**config.mk**
```make
export PLATFORM = ihp-sg13g2
export DESIGN_NAME = mem_access_ctrl
export DESIGN_NICKNAME = d
export VERILOG_FILES = /design/src/rtl/mem_access_ctrl.sv
export SDC_FILE = /design/constraint.sdc
export NUM_CORES = 1
export LEC_CHECK = 0
export ABC_CLOCK_PERIOD_IN_PS = 800
export BUFFER_PORTS_ARGS = -buffer_cell sg13g2_buf_2
export CAP_MARGIN = 15
export CORE_MARGIN = 22
export CORE_UTILIZATION = 38
export DETAILED_ROUTE_END_ITERATION = 10
export HOLD_SLACK_MARGIN = 0.12
export PLACE_DENSITY = 0.79
export REMOVE_ABC_BUFFERS = 1
export SLEW_MARGIN = 0
export SYNTH_ARGS = -nofsm -noshare
export SYNTH_HDL_FRONTEND = slang
export SYNTH_SLANG_ARGS = --single-unit
```
**constraint.sdc**
```tcl
create_clock -name Clock -period 0.8 [get_ports Clock]
set_input_delay 0.16 -clock Clock [delete_from_list [all_inputs] [get_ports Clock]]
set_output_delay 0.16 -clock Clock [all_outputs]
set_load 0.02 [all_outputs]
```
**src/rtl/mem_access_ctrl.sv**
```systemverilog
// mem_access_ctrl: single-outstanding CPU load/store bridge to a
// fixed-latency word memory, with optional address checking.
// Params : DEPTH_WORDS (memory words), RD_LAT (read latency 1..3)
// Ports  : Clock, Reset (sync, active-high)
//          Req_Valid/Req_Ready/Req_Write/Req_Addr/Req_WData  CPU request
//          Resp_Valid/Resp_Ready/Resp_RData/Resp_Err         CPU response
//          Mem_Addr/Mem_En_R/Mem_En_W/Mem_Data_W/Mem_Data_R  memory side
//          Err_Count  saturating count of errored requests
// Macro  : MEM_ADDR_CHECK_EN enables misalign/range error detection.
module mem_access_ctrl #(
  parameter int DEPTH_WORDS = 256,
  parameter int RD_LAT      = 2
) (
  input  logic        Clock,
  input  logic        Reset,
  input  logic        Req_Valid,
  output logic        Req_Ready,
  input  logic        Req_Write,
  input  logic [31:0] Req_Addr,
  input  logic [31:0] Req_WData,
  output logic        Resp_Valid,
  input  logic        Resp_Ready,
  output logic [31:0] Resp_RData,
  output logic        Resp_Err,
  output logic [29:0] Mem_Addr,
  output logic        Mem_En_R,
  output logic        Mem_En_W,
  output logic [31:0] Mem_Data_W,
  input  logic [31:0] Mem_Data_R,
  output logic [7:0]  Err_Count
);

  typedef enum logic [1:0] {
    IDLE,
    RD_WAIT,
    RESP
  } state_t;

  localparam logic [1:0] LAT_M1 = 2'(RD_LAT - 1);

  state_t      r_state;
  state_t      w_next;
  logic [1:0]  r_cnt;
  logic [31:0] r_rdata;
  logic        r_err;
  logic [7:0]  r_err_cnt;
  logic        w_err;
  logic        w_accept;

`ifdef MEM_ADDR_CHECK_EN
  assign w_err = (Req_Addr[1:0] != 2'b00) ||
                 ({2'b00, Req_Addr[31:2]} >= 32'(DEPTH_WORDS));
`else
  logic w_unused;
  assign w_err    = 1'b0;
  assign w_unused = ^{Req_Addr[1:0], 32'(DEPTH_WORDS)};
`endif

  assign Req_Ready  = (r_state == IDLE) && !Reset;
  assign w_accept   = Req_Valid && Req_Ready;
  assign Mem_Addr   = Req_Addr[31:2];
  assign Mem_Data_W = Req_WData;
  assign Mem_En_W   = w_accept && Req_Write && !w_err;
  assign Mem_En_R   = w_accept && !Req_Write && !w_err;
  assign Resp_Valid = (r_state == RESP);
  assign Resp_RData = r_rdata;
  assign Resp_Err   = r_err;
  assign Err_Count  = r_err_cnt;

  always_comb begin
    w_next = r_state;
    unique case (r_state)
      IDLE: begin
        if (w_accept) begin
          // stores and rejected requests answer next cycle
          if (Req_Write || w_err) w_next = RESP;
          else                    w_next = RD_WAIT;
        end
      end
      RD_WAIT: begin
        if (r_cnt == LAT_M1) w_next = RESP;
      end
      RESP: begin
        if (Resp_Ready) w_next = IDLE;
      end
      default: w_next = IDLE;
    endcase
  end

  always_ff @(posedge Clock) begin
    if (Reset) begin
      r_state   <= IDLE;
      r_cnt     <= 2'd0;
      r_rdata   <= 32'd0;
      r_err     <= 1'b0;
      r_err_cnt <= 8'd0;
    end else begin
      r_state <= w_next;
      if (w_accept) begin
        r_cnt   <= 2'd0;
        r_rdata <= 32'd0;
        r_err   <= w_err;
        if (w_err && r_err_cnt != 8'hFF)
          r_err_cnt <= r_err_cnt + 8'd1;
      end
      // last wait cycle is when memory presents the read data
      if (r_state == RD_WAIT) begin
        if (r_cnt == LAT_M1) r_rdata <= Mem_Data_R;
        else                 r_cnt   <= r_cnt + 2'd1;
      end
    end
  end

endmodule

```
==> out/metrics.yaml, run 1 <==
outcome: "finished, violations left"
violations: "negative setup slack"
vias: 2299
drt_iter0_drc: 141
multiInputGateArea_um2: 1510
synth_area_um2: 4180
synth-seq-cells: 36
port_buffers: 72
dr.pass1.iters: 4
reg2regPathDepth: 8
slew_viol_final: 0
cts-htree-levels: 3
tightest_slew_ps: 154
fillers: 615
grt-ovfl-total: 0
clkTransAtPathRegs_ps: 40
cp_max_fo: 3
tritoncts: "built"
synthTopCellsByArea: "dfrbpq_1 42%, buf_1 14%, or3_1 9.7%"
crit_path_start_kind: "flop"
path_class: "reg2out"
fin_util_pct: 52.1
register_area_um2: 1770
drc_errors: 0
synth_warnings: 1
yosys.cell_types.count: 21
via_per_inst: 5.55
ys_seq_area_share_pct: 42.2
n_antenna_cell: 0
finalSetupViolCount: 38
setup_ws_ps: -212
period_needed_ps: 1010
die_w_um: 149
grt_pass1_vias: 2466
layout.nets: 513
arrival_ps: 850
numCtsBuffers: 9
postRouteAntennaNets: 0
grt_usage_pct: 8.51
routabilityCongestion: 0.535
peakVddDrop_mv: 6.74
die_h_um: 149
leakage_nw: 359
r2r-end: "Resp_RData[25]"
yosysTopAreaCellShare_pct: 42.2
finalHoldViolCount: 0
cts_root_buf: "buf_4"
syn_inst: 317
clk_latency_ps: 230
die-area_um2: 22200
syn_to_final_growth_pct: 32.9
relSlewSlack_pct: 93.9
grt_pass1_wl_um: 19200
synth_top_area_cell: "dfrbpq_1"
fanout_violations: 0
required_ps: 640
grt_max_degree: 9
crit_end: "Mem_En_R"
cts_sinks: 36
antenna_found_initial: 0
r2r_slack_ps: -150
clock_skew_ps: 3.33
initial_utilization_pct: 39.2
dp_hpwl_um: 11400
fin_area_um2: 5560
hold_path.class: "in2reg"
num_io_pins: 208
wl_per_cell_um: 33.4
routed_wirelength_um: 13800
max-clock-path-buffers: 2
power_density_nw_per_um2: 683
stdcell_count: 414
taps: 0
rows: 27
core_area_um2: 10700
max_clock_freq_ghz: 0.988
syn_avg_cell_area_um2: 13.2
place_inst: 394
r2r-start: "r_state[0]"
layout_common_cells: "82 x buf_2, 39 x inv_1, 36 x tiehi"
final_common_cell: "buf_2"
dpl_cell_area_um2: 5120
finalCritPeriodShare_pct: 127
startpoint: "r_state[0]"
crit_path_end_kind: "output port"
rsz0062_at_grt: "yes"
max-cap-violations: 0
drive_above_1_share_pct: 30.4
## kinds of logic (layout without fill, tap and decap cells)
family | count (synthesis) | after routing | share of synthesized area (%)
compound gates | 6 | 6 | 1.43
buf+inv | 128 | 182 | 21.9
flops | 36 | 36 | 42.2
other cells | 2 | 45 | 0.347
simple gates | 145 | 145 | 34.2
## flip-flops by register name, summed over array words and instances, names as in the netlist
register	flops
r_state	2
Resp_RData	32
r_cnt	2
## final cells by class
cell class | count | share of cell area [%]
clock buffers | 9 | 2.35
clock inverters | 4 | 0.392
inverters | 35 | 3.43
multi-input cells | 151 | 27.2
flip-flops and latches | 36 | 31.7
tie cells | 45 | 5.87
repair buffers | 134 | 29.0
## layer usage
| metal | vias up | global-route usage (%) | routed length, µm |
|---|---|---|---|
| Metal5 | - | 3.77 | 1660 |
| Metal4 | 46 | 0.253 | 263 |
| Metal3 | 79 | 14.1 | 6340 |
| Metal2 | 1021 | 15.6 | 5560 |
| Metal1 | 1153 | - | - |
## through the flow
step	hold slack, ps	setup WS (ps)	setup TNS, ps	power [mW]
2_1_floorplan	213	-1060	-37050	2.64
3_3_place_gp	310	-50.2	-1360	2.90
3_5_place_dp	319	-88.2	-2160	2.91
4_1_cts	127	-238	-6180	3.82
5_1_grt	139	-274	-6880	3.95
6_report	141	-212	-4600	3.80
## worst max-delay path: stages, from the launching register on
cell	delay (ps)
dfrbpq_1	180
buf_1	70
nand2b_2	120
buf_8	90
nor3_2	60
buf_2	110
## synthesized netlist by cell type
master and number:
or2_1 2, nand3b_1 2, nand2_1 34, dfrbpq_1 36, nor2b_1 4, buf_4 3
nor3_1 3, inv_1 35, or3_1 32, nand4_1 32, nand2b_1 1, buf_1 82
a221oi_1 1, nor2_1 3, o21ai_1 2, buf_8 1, nand3_1 32, buf_2 7
a21oi_1 3, tielo 1, tiehi 1
## power breakdown
group	total [mW]	switching, mW	internal [mW]
clock	0.865	0.438	0.427
combinational	0.467	0.230	0.237
sequential	2.47	0.00915	2.46
total	3.80	0.677	3.12
## repair_timing
action / 4_1_cts / 5_1_grt
endpoints found under the setup margin: 37 / 40
setup buffers: 9 / 2
gates resized for setup: 16 / 14
pin swaps: 5 / 12
hold buffers: 0 / 0
## how the worst min path moves through the flow
stage | start | end | cells past startpoint
finish | Resp_Ready | r_state[1] | 3
CTS | Resp_Ready | r_state[1] | 3
global placement | Resp_RData[19] | Resp_RData[19] | 2
detailed placement | Resp_RData[30] | Resp_RData[30] | 2
floorplan | Reset | r_cnt[0] | 1
global route | Resp_Ready | r_state[1] | 3
(Power assumes the default switching activity.)
==> inputs of run 2 (changes only) <==
PLACE_DENSITY = 0.77   (was 0.79)
SKIP_LAST_GASP = 1   (was unset)
==> run 2 against run 1 <==
Sequential share of layout area decreased by 0.80 points. Die area is the same. First-iteration DRC count increased by 14%. Clock skew increased by 2.7 ps. Critical path type is now reg2reg. Total power is 1.5% higher. Non-clock buffer count grew 8. Highest routed layer unchanged. Sequential cell count is the same. The run still ends with negative setup slack unresolved. Global-route usage is 0.26 points higher.
==> out/metrics.yaml, run 2 (same netlist as run 1, synthesis figures left out) <==
via_per_inst: 5.74
routabilityCongestion: 0.558
post-place-ws_ps: -104
max_clock_freq_ghz: 0.946
cts-htree-levels: 3
wl_metal3_um: 6250
arrival_ps: 1160
slew_viol_final: 0
cts_sinks: 36
finalHoldViolCount: 0
required_ps: 900
max-clock-path-buffers: 2
grt_busiest_layer: "Metal2"
crit_family: "buffers and inverters"
n_antenna_cell: 0
place_inst: 395
hold_depth: 3
power_density_nw_per_um2: 676
layout_common_cells: "76 x buf_2, 39 x inv_1, 36 x tiehi"
grt-ovfl-total: 0
die-area_um2: 22200
drc_errors: 0
outcome: "finished, violations left"
cts_root_buf: "buf_4"
violations: "negative setup slack"
critPathBufInv: 5
routed_wirelength_um: 14500
dr.pass1.iters: 4
antenna_found_initial: 0
hold_ws_ps: 165
peakVddDrop_mv: 6.88
dp_hpwl_um: 11600
fillers: 622
use_metal3_pct: 13.8
metal4_usage_pct: 0.465
cp_max_fo: 8
initial_utilization_pct: 39.2
finalCritPeriodShare_pct: 132
metal2_length_um: 5730
clkTransAtPathRegs_ps: 40
layout.nets: 521
grt_pass1_vias: 2578
crit_chain: "buf_1 > buf_1 > nand3b_1 > buf_8 > buf_16 > buf_4 > or3_1 > nand3_1"
setup_ws_ps: -257
cp_slowest_stage_delay_ps: 190
leakage_nw: 348
postRouteAntennaNets: 0
die_h_um: 149
tightest_slew_ps: 115
max-cap-violations: 0
crit_path_end_kind: "flop"
vias: 2423
reg2regPathDepth: 8
crit_path_top_delay_cell: "dfrbpq_2"
worst-path-stages: 8
fanout_violations: 0
wl_metal4_um: 402
relSlewSlack_pct: 95.4
num_io_pins: 208
path_class: "reg2reg"
finalSetupViolCount: 38
die_w_um: 149
tritoncts: "built"
rows: 27
grt_pass1_wl_um: 20000
cp_common_cell: "buf_1"
grtUsagemetal2_pct: 15.6
final_common_cell: "buf_2"
core_area_um2: 10700
clk_latency_ps: 220
hold_path.class: "in2reg"
grt_max_degree: 9
rsz0062_at_grt: "yes"
drt_iter0_drc: 161
clock_skew_ps: 6.03
taps: 0
syn_to_final_growth_pct: 36.3
fin_util_pct: 53.4
largest_reg_flops: 32
numCtsBuffers: 9
finalPower_mw: 3.86
drive_above_1_share_pct: 29.9
crit_path_start_kind: "flop"
port_buffers: 72
stdcell_count: 422
cts_hold_buf: 0
grt_usage_pct: 8.77
wl_per_cell_um: 34.3
period_needed_ps: 1060
run 2: through the flow:
step / cell area [µm²] / TNS, ps
global placement: 5170 / -1580
finish: 5700 / -8780
detailed placement: 5170 / -2650
global route: 5700 / -10720
CTS: 5540 / -4600
floorplan: 3770 / -37050
run 2: power breakdown:
group	internal (mW)	total, mW	switching, mW
clock network	0.428	0.883	0.455
logic	0.267	0.507	0.240
registers	2.46	2.47	0.00881
total	3.15	3.86	0.703
run 2: timing repair:
action                                  CTS  global route
gates resized for setup                  21            16
pin swaps                                 3             9
endpoints found under the setup margin   36            38
setup buffers                            12             6
run 2: per-layer routing:
layer	part of all wire, %	vias to the layer above
Metal1	-	1168
Metal2	40	1096
Metal3	43	97
Metal4	2.8	62
Metal5	15	-
run 2: worst paths after layout:
check                                     from        endpoint  slack [ps]
worst max-delay path                r_state[0]  Resp_RData[11]        -260
worst min register to register  Resp_RData[13]  Resp_RData[13]         330
worst max register to register      r_state[0]  Resp_RData[11]        -260
worst min-delay path                Resp_Ready      r_state[1]         160
run 2: area by class of cell:
type / instances / area (µm²) / area share (%)
Clock buffer: 9 / 131 / 2.29
Clock inverter: 4 / 21.8 / 0.382
Inverter: 35 / 191 / 3.34
Multi-Input combinational cell: 151 / 1510 / 26.5
Sequential cell: 36 / 1770 / 30.9
Tie cell: 45 / 327 / 5.73
Timing Repair Buffer: 142 / 1760 / 30.8
run 2: worst reg2reg max path, stage delays in order, from the launching register on:
cell      delay (ps)
dfrbpq_2         190
buf_1             80
buf_1             70
nand3b_1         130
buf_8            120
buf_16            80
buf_4             90
or3_1            130
nand3_1           40
==> inputs of run 3 (changes only) <==
SKIP_LAST_GASP = unset   (was 1)
==> run 3 against run 2 <==
The run still ends with negative setup slack unresolved. Global-route usage stayed put. Critical path depth stayed put. Die area stayed put. Largest power group unchanged. Largest cell class unchanged. Highest routed layer unchanged. Cell area is 0.45% lower. Clock power is 0.5% higher. Clock skew hardly changed.
==> out/metrics.yaml, run 3 (same netlist as run 1, synthesis figures left out) <==
place_inst: 395
num_io_pins: 208
die_w_um: 149
cts_sinks: 36
finalCritPeriodShare_pct: 127
largest_reg_flops: 32
cp_max_fo: 8
max-cap-violations: 0
wl_per_cell_um: 34.3
path_class: "reg2reg"
grt_max_degree: 9
dp_hpwl_um: 11600
clk_latency_ps: 220
setup_ws_ps: -218
period_needed_ps: 1020
crit_path_end_kind: "flop"
required_ps: 900
leakage_nw: 349
fanout_violations: 0
rsz0062_at_grt: "yes"
grt_pass1_wl_um: 20000
initial_utilization_pct: 39.2
drive_above_1_share_pct: 30.3
outcome: "finished, violations left"
fin_util_pct: 53.2
r2r_slack_ps: -220
die_h_um: 149
grt_pass1_vias: 2578
max-clock-path-buffers: 2
routed_wirelength_um: 14500
finalHoldViolCount: 0
grt_usage_pct: 8.77
hold_path.class: "in2reg"
cts_root_buf: "buf_4"
final_common_cell: "buf_2"
rows: 27
max_clock_freq_ghz: 0.982
n_antenna_cell: 0
clkTransAtPathRegs_ps: 40
tightest_slew_ps: 111
fin_area_um2: 5680
arrival_ps: 1120
routabilityCongestion: 0.558
stdcell_count: 422
core_area_um2: 10700
dpl_cell_area_um2: 5170
drc_errors: 0
syn_to_final_growth_pct: 35.7
hold_ws_ps: 165
clock_skew_ps: 6.38
port_buffers: 72
taps: 0
power_density_nw_per_um2: 679
vias: 2417
peakVddDrop_mv: 6.75
antenna_found_initial: 0
violations: "negative setup slack"
finalSetupViolCount: 38
die-area_um2: 22200
cts_hold_buf: 0
dr.pass1.iters: 4
slew_viol_final: 0
tritoncts: "built"
drt_iter0_drc: 155
layout.nets: 521
grt-ovfl-total: 0
numCtsBuffers: 9
cts-htree-levels: 3
postRouteAntennaNets: 0
relSlewSlack_pct: 95.6
finalPower_mw: 3.86
via_per_inst: 5.73
crit_path_start_kind: "flop"
layout_common_cells: "80 x buf_2, 39 x inv_1, 36 x tiehi"
[run 3: changes by cell type in the layout (fill, tap and decap cells not counted)]
| cell | previous run | this run |
|---|---|---|
| buf_2 | 76 | 80 |
| buf_1 | 30 | 28 |
| buf_8 | 26 | 24 |
[run 3: path summary, 6_finish.rpt]
| path | start | endpoint | cells after the start |
|---|---|---|---|
| max reg2reg | r_state[0] | Resp_RData[27] | 8 |
| min reg2reg | Resp_RData[13] | Resp_RData[13] | 2 |
| max | r_state[0] | Resp_RData[27] | 8 |
| min | Resp_Ready | r_state[1] | 3 |
[run 3: what timing repair did]
action,4_1_cts,5_1_grt
gates resized for setup,22,15
setup endpoints to repair,36,38
pin swaps,4,8
setup buffers,12,5
gates cloned,0,0
[run 3: worst max-delay path, stage by stage (launching register included)]
cell and delay, ps:
dfrbpq_2 190, buf_1 80, buf_1 70, nand3b_1 90, buf_4 120, buf_16 90, buf_8 80, or3_1 130
nand3_1 50
[run 3: layout make-up]
class,instances,area [µm²]
fill,621,5000
sequential,36,1770
timing repair buffer,142,1730
multi-input combinational,151,1510
tie,45,327
inverter,35,191
clock buffer,9,131
clock inverter,4,21.8
[run 3: power breakdown]
| group | switching (mW) | internal [mW] | total, mW |
|---|---|---|---|
| Sequential | 0.00878 | 2.46 | 2.47 |
| Combinational | 0.239 | 0.266 | 0.505 |
| Clock | 0.459 | 0.428 | 0.887 |
[run 3: per-layer routing]
layer   up-vias  wire (µm)  track usage [%]
Metal1     1170          -                -
Metal2     1095       5680             15.6
Metal3      102       6270             13.8
Metal4       50        426            0.465
Metal5        -       2090             4.78
[run 3: through the flow]
| stage | setup WS, ps | TNS, ps |
|---|---|---|
| after floorplan | -1060 | -37050 |
| after global placement | -68.0 | -1580 |
| after detailed placement | -104 | -2650 |
| after CTS | -173 | -4590 |
| after global routing | -289 | -10070 |
| final | -218 | -7530 |
